--- config.mk ---
export PLATFORM = asap7
export DESIGN_NAME = midi_note_transmitter
export DESIGN_NICKNAME = d
export VERILOG_FILES = /design/src/rtl/midi_pkg.sv /design/src/rtl/uart_tx_serializer.sv /design/src/rtl/midi_note_transmitter.sv
export SDC_FILE = /design/constraint.sdc
export NUM_CORES = 1
export LEC_CHECK = 0
export ABC_AREA = 1
export BUFFER_PORTS_ARGS = -buffer_cell BUFx2_ASAP7_75t_R
export CAP_MARGIN = 40
export CORE_UTILIZATION = 34
export CORNER = WC
export DETAILED_ROUTE_END_ITERATION = 6
export GPL_TIMING_DRIVEN = 0
export PLACE_DENSITY = 0.5
export SKIP_LAST_GASP = 1
export SLEW_MARGIN = 10
export SYNTH_ARGS = -nofsm -noshare
export SYNTH_HDL_FRONTEND = slang
export SYNTH_SLANG_ARGS = --single-unit
--- constraint.sdc ---
# times in ps, capacitances in fF
create_clock -name clk -period 510 [get_ports clk]
set_clock_uncertainty 15 [all_clocks]
set_input_delay 76.5 -clock clk [delete_from_list [all_inputs] [get_ports clk]]
set_output_delay 76.5 -clock clk [all_outputs]
set_load 2 [all_outputs]
--- src/rtl/midi_pkg.sv ---
// Shared definitions for the MIDI transmit path: event types, status nibbles,
// baud divisor and status-byte helpers.
package midi_pkg;

    typedef enum logic [1:0] {
        EV_NOTE_OFF = 2'b00,
        EV_NOTE_ON  = 2'b01,
        EV_CTRL     = 2'b10,
        EV_RSVD     = 2'b11
    } ev_type_e;

    localparam logic [3:0] ST_NOTE_OFF = 4'h8;
    localparam logic [3:0] ST_NOTE_ON  = 4'h9;
    localparam logic [3:0] ST_CTRL     = 4'hB;

    typedef enum logic [2:0] {
        S_IDLE        = 3'd0,
        S_SEND_STATUS = 3'd1,
        S_SEND_D1     = 3'd2,
        S_SEND_D2     = 3'd3,
        S_DONE        = 3'd4
    } msg_state_e;

    function automatic int clks_per_bit(input int freq, input int baud);
        return freq / baud;
    endfunction

    // Reserved type yields a zero nibble; callers never transmit it.
    function automatic logic [7:0] status_byte(input logic [1:0] ev_type, input logic [3:0] channel);
        logic [3:0] nib;
        case (ev_type_e'(ev_type))
            EV_NOTE_OFF: nib = ST_NOTE_OFF;
            EV_NOTE_ON:  nib = ST_NOTE_ON;
            EV_CTRL:     nib = ST_CTRL;
            default:     nib = 4'h0;
        endcase
        return {nib, channel};
    endfunction

endpackage

--- src/rtl/uart_tx_serializer.sv ---
// 8N1 UART byte serializer. idle is also high during the final cycle of a
// stop bit so the next byte can be loaded with no gap on the line.
module uart_tx_serializer #(
    parameter int CLKS_PER_BIT = 3200
) (
    input  logic       clk,
    input  logic       rst,
    input  logic       load,
    input  logic [7:0] byte_in,
    output logic       idle,
    output logic       tx
);

    localparam int CW = (CLKS_PER_BIT > 1) ? $clog2(CLKS_PER_BIT) : 1;
    localparam logic [CW-1:0] BAUD_LAST = CW'(CLKS_PER_BIT - 1);
    localparam logic [CW-1:0] BAUD_ONE  = CW'(1);

    logic [CW-1:0] baud_cnt_r;
    logic [3:0]    bit_cnt_r;
    logic [9:0]    shift_r;
    logic          active_r;
    logic          tx_r;
    logic          last_tick_s;
    logic          load_s;

    assign last_tick_s = active_r && (bit_cnt_r == 4'd9) && (baud_cnt_r == BAUD_LAST);
    assign idle        = !active_r || last_tick_s;
    assign load_s      = load && idle;
    assign tx          = tx_r;

    // Shift register, bit/baud counters and the registered line driver.
    always_ff @(posedge clk) begin
        if (rst) begin
            active_r   <= 1'b0;
            baud_cnt_r <= '0;
            bit_cnt_r  <= 4'd0;
            shift_r    <= 10'h3FF;
            tx_r       <= 1'b1;
        end else begin
            tx_r <= active_r ? shift_r[0] : 1'b1;
            if (load_s) begin
                active_r   <= 1'b1;
                baud_cnt_r <= '0;
                bit_cnt_r  <= 4'd0;
                shift_r    <= {1'b1, byte_in, 1'b0};
            end else if (active_r) begin
                if (baud_cnt_r == BAUD_LAST) begin
                    baud_cnt_r <= '0;
                    shift_r    <= {1'b1, shift_r[9:1]};
                    bit_cnt_r  <= bit_cnt_r + 4'd1;
                    if (bit_cnt_r == 4'd9) begin
                        active_r <= 1'b0;
                    end
                end else begin
                    baud_cnt_r <= baud_cnt_r + BAUD_ONE;
                end
            end
        end
    end

endmodule

--- src/rtl/midi_note_transmitter.sv ---
// MIDI OUT message builder and 8N1 transmitter at BAUD_RATE.
// Optional macro MIDI_RUNNING_STATUS_EN omits a status byte equal to the last one sent.
module midi_note_transmitter
    import midi_pkg::*;
#(
    parameter int CLOCK_FREQ = 100000000,
    parameter int BAUD_RATE  = 31250
) (
    input  logic        clk,
    input  logic        rst,
    input  logic        ev_valid,
    output logic        ev_ready,
    input  logic [1:0]  ev_type,
    input  logic [3:0]  ev_channel,
    input  logic [6:0]  ev_data1,
    input  logic [6:0]  ev_data2,
    output logic        midi_out,
    output logic        busy,
    output logic [15:0] msg_count
);

    localparam int CLKS_PER_BIT = clks_per_bit(CLOCK_FREQ, BAUD_RATE);

    msg_state_e  state_r, next_state_s;
    logic [1:0]  type_r;
    logic [3:0]  chan_r;
    logic [6:0]  d1_r, d2_r;
    logic        sent_r, sent_next_s;
    logic        ev_ready_r, busy_r;
    logic [15:0] msg_count_r;
    logic        accept_s, rs_hit_s, load_s, ser_idle_s;
    logic [7:0]  byte_s, status_s;

    assign accept_s  = ev_valid && ev_ready_r;
    assign status_s  = status_byte(type_r, chan_r);
    assign ev_ready  = ev_ready_r;
    assign busy      = busy_r;
    assign msg_count = msg_count_r;

`ifdef MIDI_RUNNING_STATUS_EN
    logic [7:0] last_status_r;

    assign rs_hit_s = (status_byte(ev_type, ev_channel) == last_status_r);

    // Status of the most recently completed message.
    always_ff @(posedge clk) begin
        if (rst) begin
            last_status_r <= 8'h00;
        end else if (state_r == S_DONE) begin
            last_status_r <= status_s;
        end
    end
`else
    assign rs_hit_s = 1'b0;
`endif

    // sent_r marks that the current state's byte is already in the serializer;
    // the next byte is then loaded on the serializer's final stop-bit cycle.
    always_comb begin
        next_state_s = state_r;
        sent_next_s  = sent_r;
        load_s       = 1'b0;
        byte_s       = 8'h00;
        case (state_r)
            S_IDLE: begin
                if (accept_s) begin
                    sent_next_s = 1'b0;
                    if (ev_type == EV_RSVD) begin
                        next_state_s = S_IDLE;
                    end else if (rs_hit_s) begin
                        next_state_s = S_SEND_D1;
                    end else begin
                        next_state_s = S_SEND_STATUS;
                    end
                end else begin
                    next_state_s = S_IDLE;
                end
            end
            S_SEND_STATUS: begin
                if (ser_idle_s && !sent_r) begin
                    load_s      = 1'b1;
                    byte_s      = status_s;
                    sent_next_s = 1'b1;
                end else if (ser_idle_s) begin
                    load_s       = 1'b1;
                    byte_s       = {1'b0, d1_r};
                    next_state_s = S_SEND_D1;
                end else begin
                    next_state_s = S_SEND_STATUS;
                end
            end
            S_SEND_D1: begin
                if (ser_idle_s && !sent_r) begin
                    load_s      = 1'b1;
                    byte_s      = {1'b0, d1_r};
                    sent_next_s = 1'b1;
                end else if (ser_idle_s) begin
                    load_s       = 1'b1;
                    byte_s       = {1'b0, d2_r};
                    next_state_s = S_SEND_D2;
                end else begin
                    next_state_s = S_SEND_D1;
                end
            end
            S_SEND_D2: begin
                if (ser_idle_s) begin
                    next_state_s = S_DONE;
                    sent_next_s  = 1'b0;
                end else begin
                    next_state_s = S_SEND_D2;
                end
            end
            S_DONE:  next_state_s = S_IDLE;
            default: next_state_s = S_IDLE;
        endcase
    end

    // State, event latch, handshake/busy flags and message counter.
    always_ff @(posedge clk) begin
        if (rst) begin
            state_r     <= S_IDLE;
            type_r      <= 2'b00;
            chan_r      <= 4'h0;
            d1_r        <= 7'h00;
            d2_r        <= 7'h00;
            sent_r      <= 1'b0;
            ev_ready_r  <= 1'b1;
            busy_r      <= 1'b0;
            msg_count_r <= 16'd0;
        end else begin
            state_r    <= next_state_s;
            sent_r     <= sent_next_s;
            // Reserved events stay in IDLE yet still drop ready for one cycle.
            ev_ready_r <= (next_state_s == S_IDLE) && !accept_s;
            busy_r     <= (next_state_s != S_IDLE);
            if (accept_s) begin
                type_r <= ev_type;
                chan_r <= ev_channel;
                d1_r   <= ev_data1;
                d2_r   <= ev_data2;
            end
            if (state_r == S_DONE) begin
                msg_count_r <= msg_count_r + 16'd1;
            end
        end
    end

    uart_tx_serializer #(
        .CLKS_PER_BIT(CLKS_PER_BIT)
    ) u_ser (
        .clk     (clk),
        .rst     (rst),
        .load    (load_s),
        .byte_in (byte_s),
        .idle    (ser_idle_s),
        .tx      (midi_out)
    );

endmodule

# After elaboration in Yosys (flattened, before gate mapping)
# Cells that the tools add are included.
[op_classes]
add_sub_neg = 3
n_mul = 0
div = 0
order_cmp = 0
n_eq_ne = 12
shift = 0
mux = 29
n_bitwise = 1
reduce_logical = 23
[ops]
columns = ["cell", "n"]
rows = [
  ["2-to-1 mux 9 bit", 3],
  ["2-to-1 mux 7 bit", 3],
  ["adder 16 x 1 -> 16 bit (second input constant)", 1],
  ["case mux 8 bit (2 select lines)", 1],
  ["adder 12 x 1 -> 12 bit (second input constant)", 1],
  ["equality test 12 bit (second input constant)", 1],
  ["2-to-1 mux 1 bit", 12],
  ["2-to-1 mux 12 bit", 1],
  ["2-to-1 mux 3 bit", 4],
  ["case mux 3 bit (4 select lines)", 1],
  ["case mux 4 bit (3 select lines)", 1],
  ["2-to-1 mux 8 bit", 1],
  ["equality test 3 x 2 -> 1 bit (second input constant)", 2],
  ["logical AND 1 bit", 6],
  ["logical NOT 3 bit", 2],
  ["nonzero test 3 bit", 2],
  ["OR reduction 2 bit", 3],
  ["adder 4 x 1 -> 4 bit (second input constant)", 1],
  ["equality test 2 bit (second input constant)", 2],
  ["equality test 4 bit (second input constant)", 1],
  ["inequality test 2 bit (second input constant)", 2],
  ["AND reduction 2 bit", 2],
  ["AND reduction 4 bit", 1],
  ["nonzero test 2 bit", 2],
  ["10 further kinds", 12],
]
[word_totals]
regBits = 69
latch_bits = 0
ram_bits = 0
romBits = 0
out_inout_bits = 19
memories = 0

# Depth between registers and ports, before layout
# Gate-level depths: netlist of the first run.
[depth]
word_depth = 10
depth_mapped = 11

# By module
# A second synthesis of the first run with hierarchy kept.
[hier_totals]
hier_cells = 476
area_unflattened_um2 = 58.568
[by_module_without_submodules]
columns = ["mod", "n_inst", "cells_per_inst", "area_per_inst_um2"]
rows = [
  ["midi_note_transmitter", 1, 287, 35.225],
  ["uart_tx_serializer", 1, 189, 23.343],
]

# Least setup slack after synthesis of the first run
# OpenSTA, ideal clock, no wires.
[synth_path]
path_kind = "flip-flop to flip-flop"
start = "register u_ser.baud_cnt_r[1]"
end = "register u_ser.shift_r[8]"
arrival_time_ps = 392.9
required_ps = 466.9
setup_slack_ps = 74.1
stages_incl_launch_ff = 11
path_buffers = 2
synth_period_minus_slack_ps = 435.9
path_cell_list = "DFFHQNx1 -> NOR2x1 -> NAND2x1 -> NOR2x1 -> INVx1 -> NOR2x1 -> AO21x1 -> BUFx6f -> BUFx12f -> OAI21x1 -> AO21x2"
[synth_between]
elab_chain_cells = 9
elab_cells_between_ends = 14
classes_between = "eq/ne: 1; mux: 6; reduce/logical: 7"
[synth_lines]
columns = ["item", "line_no", "rtl"]
rows = [
  ["start, declared", "uart_tx_serializer.sv:18", "logic [CW-1:0] baud_cnt_r;"],
  ["start signal, assigned", "uart_tx_serializer.sv:55", "baud_cnt_r <= baud_cnt_r + BAUD_ONE;"],
  ["equality test 12 bit (*)", "uart_tx_serializer.sv:26, uart_tx_serializer.sv:47", ""],
  ["logical AND 1 bit", "uart_tx_serializer.sv:26", "assign last_tick_s = active_r && (bit_cnt_r == 4'd9) && (baud_cnt_r == BAUD_LAST);"],
  ["logical OR 1 bit", "uart_tx_serializer.sv:27", "assign idle = !active_r || last_tick_s;"],
  ["2-to-1 mux 1 bit or logical AND 1 bit (tied branches)", "--", ""],
  ["2-to-1 mux 1 bit", "midi_note_transmitter.sv:80", "if (ser_idle_s && !sent_r) begin"],
  ["2-to-1 mux 1 bit", "--", ""],
  ["logical AND 1 bit", "uart_tx_serializer.sv:28", "assign load_s = load && idle;"],
  ["nonzero test 2 bit (no line)", "--", ""],
  ["AND reduction 2 bit (no line)", "--", ""],
  ["end signal, assigned", "uart_tx_serializer.sv:45", "shift_r <= {1'b1, byte_in, 1'b0};"],
  ["end signal, assigned", "uart_tx_serializer.sv:49", "shift_r <= {1'b1, shift_r[9:1]};"],
  ["end, declared", "uart_tx_serializer.sv:20", "logic [9:0] shift_r;"],
]
# Every way passes the cells marked *; elsewhere a longest branch is shown, timed or not.
# A chain may end at the register's enable or synchronous reset.

# Worst setup path after layout of the first run
[layout_path]
start = "register u_ser.active_r"
end = "register u_ser.shift_r[8]"
[layout_between]
elab_chain_cells = 9
elab_cells_between_ends = 15
classes_between = "mux: 6; reduce/logical: 9"
[layout_lines]
columns = ["item", "line_no", "rtl"]
rows = [
  ["start, declared", "uart_tx_serializer.sv:21", "logic active_r;"],
  ["start signal, assigned", "uart_tx_serializer.sv:34", "active_r <= 1'b0;"],
  ["start signal, assigned", "uart_tx_serializer.sv:42", "active_r <= 1'b1;"],
  ["start signal, assigned", "uart_tx_serializer.sv:52", "active_r <= 1'b0;"],
  ["logical AND 1 bit (2 in a row)", "uart_tx_serializer.sv:26", ""],
  ["logical OR 1 bit", "uart_tx_serializer.sv:27", ""],
  ["2-to-1 mux 1 bit or logical AND 1 bit (tied branches)", "--", ""],
  ["2-to-1 mux 1 bit", "midi_note_transmitter.sv:80", ""],
  ["2-to-1 mux 1 bit", "--", ""],
  ["logical AND 1 bit", "uart_tx_serializer.sv:28", ""],
  ["nonzero test 2 bit (no line)", "--", ""],
  ["AND reduction 2 bit (no line)", "--", ""],
]
# Several ways; a longest one is shown, not always the timed one.

==> impl_metrics.toml, run 1 <==
[global_route]
grt_max_degree = 11
grtUsagem4_pct = 2.88
m2_usage_pct = 13.7
grt.overflow.total = 0
globalRoutem3Util_pct = 11.2
grt_usage_pct = 5.96
grt_pass1_vias = 3268
grt_pass1_wl_um = 1590
top_usage_layer = "M2"

[place]
routabilityCongestion = 0.539
place_area_um2 = 59.4
dp_slack_ps = 33.0
hpwl_um = 742
numPortBuffers = 40

[worst_setup_path]
endpoint_kind = "register"
critical_path.startpoint = "u_ser.active_r"
r2r_start = "u_ser.active_r"
critPathLaunchType = "register"
crit_type = "reg -> reg"
slowest_stage = "DFFHQNx1"
path_buf_inv = 4
cp.required_ps = 568
path_cells = "NOR2x2 -> INVx2 -> NOR2x1 -> INVx1 -> NOR2x1 -> AO21x1 -> BUFx6f -> BUFx12f -> OAI21x1 -> AO21x2"
cpMostUsedCell = "NOR2x1"
cpPeakStageDelay_ps = 120
crit_family = "flip-flops"
cp_max_fo = 10
cp.arrival_ps = 534

[logic_synthesis]
syn_area_per_cell_um2 = 0.128
synth.cell_area_um2 = 53.8
netlist_instances = 420
ys_seq_area_share_pct = 37.4
async_reset_ff_share_pct = 0
synth_commonest_cells = "DFFHQNx1 (69), INVx1 (61), OA21x2 (39), NAND2x1 (36), NOR2x1 (30)"
post-synth-top-area-fraction_pct = 37.4
yosys-top-cells-area = "DFFHQNx1 (37%), OA21x2 (7.4%), NAND2x1 (5.8%)"
ys_ff_latch = 69
yosys.area.top_type = "DFFHQNx1"
yosys_warnings = 1
syn_nets = 443
synth_cell_types = 33
yosysMostFrequentCell = "DFFHQNx1"
synth_ff_type = "DFFHQNx1"

[power_and_ir_drop]
power_density_nw_per_um2 = 5030
cellLeakagePower_nw = 730
ir_worst_vdd_mv = 1.59

[route]
drtIter0Drc = 85
wl_m2_um = 430
route.m3.wl_um = 452
finalWirelength_um = 966
ant_nets = 0
first_pass_iters = 4
via_per_inst = 6.06
drc = 0
wire_per_inst_um = 1.70
via_count = 3438
wl_m4_um = 59

[clock_tree]
numCtsBuffers = 9
cts.reportedPaths.clkPinSlew_ps = 34
clock_path_buffers = 2
postCtsSetupRepairBufs = 0
clk_latency_ps = 92
cts_htree_levels = 3
clock_sinks = 69
cts_root_buffer = "BUFx4"
cts_tree = "done"

[timing]
rsz0062_at_grt = "false"
final.period_utilization_pct = 93.4
setup_viol = 0
hold_viol_final = 0
finalSetupTns_ps = 0
min_period_ps = 476
final_max_slew_viol_count = 0
worst_pin_slew_ps = 163
slew_headroom_pct = 48.9
fmax_mhz = 2100
setup_slack_ps = 33.6

[worst_hold_path]
hp-class = "in -> reg"
hp-start = "rst"

[cells_and_area]
final_cell_area_um2 = 61.3
antenna_cells = 0
area_growth_syn_to_layout_pct = 13.8
final_nets = 495
layout-drive-gt1-share_pct = 35.2
fillers = 814

[floorplanning]
rows = 46
die_w_um = 14.6
core_um2 = 156
start_util_pct = 34.6
die-area_um2 = 213
die_h_um = 14.6
ios = 42

[job]
drv_cap = 0

[outcome]
outcome = "complete, no violations"
==> report_power, final <==
part           total (mW)  internal [mW]  switching, mW
combinational      0.0712         0.0323         0.0384
sequential          0.145          0.139        0.00632
clock              0.0919         0.0487         0.0432
==> placed cells by master, fill, tap and decap left out, types with 3 or more instances in the layout <==
cell type / count
DFFHQNx1: 69
BUFx2: 63
INVx1: 61
OA21x2: 39
NAND2x1: 36
NOR2x1: 30
AOI21x1: 27
AND3x1: 24
OAI21x1: 19
NAND3x1: 13
AO21x1: 13
NAND2x2: 12
OA211x2: 10
BUFx4: 9
AND2x2: 7
NOR3x1: 5
INVx2: 4
OR3x1: 4
BUFx6f: 3
BUFx12f: 3
==> stage by stage <==
step / hold slack [ps] / std cells / utilization [%] / total power [mW]
6_report: 24.9 / 567 / 39.4 / 0.308
3_5_place_dp: 73.1 / 552 / 38.2 / 0.222
5_1_grt: 16.9 / 567 / 39.4 / 0.319
4_1_cts: 0.167 / 566 / 39.3 / 0.311
3_3_place_gp: 72.5 / 552 / 38.2 / 0.222
2_1_floorplan: 69.2 / 420 / - / 0.211
==> cell families after synthesis <==
kind of cell,synth area share [%]
and+or+nand+nor,27.6
DFF,37.4
xor gates and xnor gates,0.596
buffers and inverters,10.8
AOI/OAI and AO/OA,23.6
==> flip-flops by register name, summed over array words and instances (netlist names), 2 cells and up <==
register,count
chan_r,4
d1_r,7
d2_r,7
msg_count,16
state_r,3
type_r,2
u_ser.baud_cnt_r,12
u_ser.bit_cnt_r,4
u_ser.shift_r,9
==> worst min-delay path: stages <==
cell     delay, ps
BUFx2           19
BUFx2           40
AOI21x1         18
==> layer usage <==
layer	vias up	part of all wire (%)
M6	0	0
M3	118	47
M2	1834	45
M1	1453	-
M7	-	0
M4	33	6.1
M5	0	2.5
==> area by class of cell <==
type                    count  area, um^2  area share, %
well taps                  92        2.68           4.38
clock buffers              14        1.74           2.83
flip-flops and latches     69        20.1           32.8
repair buffers             41        2.99           4.88
multi-input cells         257        27.9           45.6
inverters                  67        3.05           4.98
plain buffers              27        2.77           4.52
==> final timing paths <==
path,end,slack (ps),depth (start not counted)
setup / recovery,u_ser.shift_r[8],34,10
hold / removal,state_r[1],25,3
setup reg to reg,u_ser.shift_r[8],34,10
hold reg to reg,u_ser.baud_cnt_r[6],73,1
==> repair_timing <==
item | CTS | global route
gates resized for setup | 0 | 0
hold buffers | 0 | 1
hold endpoints to repair | 0 | 2
Power figures use the tool's default switching activity.
==> run 2, diff against run 1 <==
REMOVE_ABC_BUFFERS = 1   (was not set)
==> impl_metrics.toml, run 2 (same netlist as run 1, synthesis figures left out) <==
[power_and_ir_drop]
cellLeakagePower_nw = 693
ir_worst_vdd_mv = 1.33
finalPower_uw = 295
power_density_nw_per_um2 = 4930

[timing]
finalSetupTns_ps = 0
min_period_ps = 488
setup_viol = 0
rsz0062_at_grt = "false"
setup_slack_ps = 22.2
final.period_utilization_pct = 95.6
final_max_slew_viol_count = 0
worst_pin_slew_ps = 176
fmax_mhz = 2050
slew_headroom_pct = 45.1
hold_viol_final = 0

[route]
finalWirelength_um = 916
ant_nets = 0
first_pass_iters = 3
drtIter0Drc = 61
drc = 0
wire_per_inst_um = 1.66
via_per_inst = 6.05
via_count = 3347

[global_route]
grt_usage_pct = 5.71
grt_pass1_wl_um = 1520
grt.overflow.total = 0
grt_max_degree = 19
grt_pass1_vias = 3188

[worst_setup_path]
endpoint_kind = "register"
cp.required_ps = 566
cp.arrival_ps = 544
crit_type = "reg -> reg"
cp_max_fo = 11
critPathLaunchType = "register"

[place]
numPortBuffers = 41
dp_slack_ps = -75.2
hpwl_um = 670
routabilityCongestion = 0.512

[clock_tree]
clock_sinks = 69
cts_tree = "done"
cts.reportedPaths.clkPinSlew_ps = 33
clk_latency_ps = 93
clock_path_buffers = 2
numCtsBuffers = 9
cts_htree_levels = 3
cts_root_buffer = "BUFx4"

[floorplanning]
rows = 46
ios = 42
core_um2 = 156
start_util_pct = 34.6
die_h_um = 14.6
die-area_um2 = 213
die_w_um = 14.6

[cells_and_area]
final_util_pct = 38.4
largest_reg_flops = 16
final_common_cell = "DFFHQNx1"
register_area_um2 = 20.1
multiInputGateArea_um2 = 27.9
fillers = 781
area_growth_syn_to_layout_pct = 11.1
antenna_cells = 0
layout-drive-gt1-share_pct = 33.6
final_nets = 479
mostFrequentLayoutCells = "DFFHQNx1 (69), INVx1 (60), BUFx2 (45)"

[worst_hold_path]
hp-class = "in -> reg"

[job]
drv_cap = 0

[outcome]
outcome = "complete, no violations"
-- run 2: changes by cell type in the layout (fill, tap and decap cells not counted) --
cell / delta
BUFx10: +2
AO21x2: +1
BUFx12: +1
BUFx3: +1
INVx1: -1
INVx3: +3
INVx2: +1
BUFx2: -18
BUFx12f: -3
AO21x1: -1
BUFx24: -1
BUFx4f: +1
-- run 2: repair_timing --
action,4_1_cts,5_1_grt
hold buffers,0,0
endpoints found under the setup margin,12,0
resized for setup,1,0
hold endpoints to repair,0,0
setup buffers,6,0
-- run 2: critical path, cell delays in order, from the launching register on --
cell	delay (ps)
DFFHQNx1	114
NAND2x2	33
NOR2x1	29
NAND2x2	33
OAI21x1	37
BUFx2	49
NAND2x2	19
AND2x4	49
INVx2	28
AO21x1	40
NOR2x1	16
-- run 2: worst paths after layout --
check | slack (ps) | endpoint | start | cells past startpoint
setup / recovery | 22 | u_ser.bit_cnt_r[2] | u_ser.baud_cnt_r[9] | 10
hold / removal | 9 | state_r[1] | rst | 2
setup reg to reg | 22 | u_ser.bit_cnt_r[2] | u_ser.baud_cnt_r[9] | 10
hold reg to reg | 74 | u_ser.baud_cnt_r[6] | u_ser.baud_cnt_r[6] | 1
-- run 2: per-layer routing --
metal | vias to the layer above | GRT usage [%] | wire length [um]
M4 | 32 | 1.91 | 53
M2 | 1784 | 14.6 | 454
M5 | 0 | 2.53 | 32
M7 | - | 0 | 0
M3 | 108 | 9.25 | 376
M1 | 1423 | - | -
M6 | 0 | 0 | 0
-- run 2: final cells by class --
type,instances,area share (%)
Inverter,67,5.12
Clock inverter,3,0.366
Sequential cell,69,33.6
Multi-Input combinational cell,257,46.7
Tap cell,92,4.49
Clock buffer,13,2.32
Timing Repair Buffer,52,7.39
-- run 2: where the power goes --
part,leakage (nW),internal (mW),switching (mW)
sequential,189,0.139,0.00614
clock,26.0,0.0388,0.0450
combinational,477,0.0285,0.0371
total,693,0.206,0.0882
-- run 2: metrics by stage --
stage                     cells  hold slack (ps)  instance area [um^2]
after floorplan             393             52.8                  51.1
after global placement      526             72.9                  56.7
after detailed placement    531             73.6                  57.6
after CTS                   553             4.73                  59.8
after global routing        553             1.78                  59.8
final                       553             8.63                  59.8
==> run 3, diff against run 2 <==
SLEW_MARGIN = 20   (was 10)
SYNTH_HIERARCHICAL = 1   (was not set)
SYNTH_MINIMUM_KEEP_SIZE = 0   (was not set)
clock period = 585 ps   (was 510 ps; I/O delays follow)
==> impl_metrics.toml, run 3 <==
[outcome]
outcome = "complete, no violations"

[place]
place_area_um2 = 62.0
routabilityCongestion = 0.517
hpwl_um = 700
dp_slack_ps = -28.9
numPortBuffers = 41

[power_and_ir_drop]
seq_power_share_pct = 46.3
p_comb_share_pct = 27.2
p_int_uw = 199
ir_worst_vdd_mv = 1.08
cellLeakagePower_nw = 764
finalPower_uw = 293
clockPowerShare_pct = 26.5
power_density_nw_per_um2 = 4550
p_sw_share_pct = 31.8
p_switching_uw = 93.1

[cells_and_area]
final_nets = 529
antenna_cells = 0
final_cell_area_um2 = 64.4
layout-drive-gt1-share_pct = 31.9
area_growth_syn_to_layout_pct = 9.93
largest_reg_flops = 16
mostFrequentLayoutCells = "INVx1 (70), DFFHQNx1 (69), NAND2x1 (63)"
final_common_cell = "INVx1"

[clock_tree]
cts_htree_levels = 3
cts_tree = "done"
cts.reportedPaths.clkPinSlew_ps = 36
clock_path_buffers = 2
numCtsBuffers = 9
holdBufCountCts = 0
clk_latency_ps = 92
clock_sinks = 69
cts_root_buffer = "BUFx4"

[worst_setup_path]
r2r_cells = 12
rrSetupSlack_ps = 32
cp.arrival_ps = 611
critPathLaunchType = "register"
r2r_start = "u_ser/baud_cnt_r[0]"
critical_path.startpoint = "u_ser/baud_cnt_r[0]"
crit_type = "reg -> reg"
endpoint_kind = "register"
cp.required_ps = 643
cp_max_fo = 6
r2r_end = "u_ser/bit_cnt_r[3]"
crit_end = "u_ser/bit_cnt_r[3]"

[logic_synthesis]
async_reset_ff_share_pct = 0
synth_ff_type = "DFFHQNx1"
yosysMostFrequentCell = "INVx1"
netlist_instances = 476
synth_comb_area_leader = "simple AND/OR/NAND/NOR gates"
synth-xor-area-share_pct = 1.64
post-synth-top-area-fraction_pct = 34.4
synth_cell_types = 38
synth-compound-area-share_pct = 18.2
synth.cell_area_um2 = 58.6
yosys-top-cells-area = "DFFHQNx1 (34%), NAND2x1 (9.4%), OAI21x1 (6.2%)"
synth_commonest_cells = "INVx1 (72), DFFHQNx1 (69), NAND2x1 (63), NOR2x1 (40), OAI21x1 (31)"
syn_area_per_cell_um2 = 0.123
ys_seq_area_share_pct = 34.4
yosys_warnings = 33
yosys.area_share.simple_pct = 33.0
yosys.area.top_type = "DFFHQNx1"
ys_ff_latch = 69
synthAdderAreaFrac_pct = 0

[timing]
final.period_utilization_pct = 94.6
fmax_mhz = 1810
slew_headroom_pct = 51.0
setup_slack_ps = 31.7
hold_viol_final = 0
final_max_slew_viol_count = 0
whs_ps = 26.8
min_period_ps = 553
setup_viol = 0
worst_pin_slew_ps = 157

[floorplanning]
core_um2 = 169
die_h_um = 15.1
die-area_um2 = 229
die_w_um = 15.1
start_util_pct = 34.6
rows = 48
ios = 42

[route]
wire_per_inst_um = 1.51
via_count = 3515
drtIter0Drc = 61
via_per_inst = 5.79
route.m3.wl_um = 429
wl_m2_um = 408
first_pass_iters = 2
wl_m4_um = 42
finalWirelength_um = 919
drc = 0
ant_nets = 0

[global_route]
grt_pass1_vias = 3487
grt.overflow.total = 0
globalRoutem3Util_pct = 9.75
grt_usage_pct = 5.27
grt_pass1_wl_um = 1550
grt_max_degree = 17
top_usage_layer = "M2"
grtUsagem4_pct = 1.65
m2_usage_pct = 11.9

[job]
drv_cap = 0

[worst_hold_path]
min_path_cells = 2
hp-start = "ev_channel[0]"
hp-class = "in -> reg"
[run 3: worst max-delay path, cell delays in order (launching register included)]
cell	delay [ps]
DFFHQNx1	102
NOR2x1	37
NAND2x2	33
NOR3x1	31
AOI21x1	39
INVx3	31
INVx3	24
NOR2x1	30
INVx1	31
OAI21x1	38
BUFx4f	51
INVx1	32
AND2x2	35
[run 3: logic make-up (layout without fill, tap and decap cells)]
logic type	count (synthesis)	in the layout
flip-flops	69	69
AND/OR/NAND/NOR	189	189
AO/OA/AOI/OAI	92	92
XOR/XNOR	6	6
buffers and inverters	120	155
[run 3: power by group through the flow]
stage,combinational [mW],clock (mW),sequential (mW)
floorplan,0.0651,0,0.139
global placement,0.0755,0,0.140
detailed placement,0.0776,0,0.140
CTS,0.0792,0.0798,0.136
global route,0.0846,0.0834,0.136
finish,0.0796,0.0777,0.135
[run 3: final cells by class]
| type | instances | area (um^2) |
|---|---|---|
| inverter | 82 | 3.97 |
| sequential | 69 | 20.1 |
| clock buffer | 14 | 1.59 |
| timing repair buffer | 57 | 4.77 |
| tap | 96 | 2.80 |
| multi-input combinational | 287 | 31.0 |
| fill | 861 | 105 |
| clock inverter | 2 | 0.146 |
[run 3: how the worst min path moves through the flow]
stage | to | slack [ps]
finish | chan_r[0] | 27
global route | d2_r[5] | 17
CTS | chan_r[3] | 22
detailed placement | msg_count[3] | 73
global placement | msg_count[3] | 71
floorplan | msg_count[3] | 67
[run 3: metrics by stage]
step	util, %	cells	TNS (ps)
after floorplan	-	438	0
after global placement	35.9	575	-758
after detailed placement	36.6	584	-283
after CTS	37.8	603	0
after global routing	38.0	607	-0.0170
final	38.0	607	0
[run 3: repair_timing]
action,4_1_cts,5_1_grt
resized for setup,1,1
setup buffers,3,4
setup endpoints to repair,13,4
[run 3: metal layers]
metal | up-vias | share of wire, %
M6 | 0 | 0
M2 | 1864 | 44
M7 | - | 0
M4 | 36 | 4.6
M5 | 0 | 4.2
M1 | 1536 | -
M3 | 79 | 47
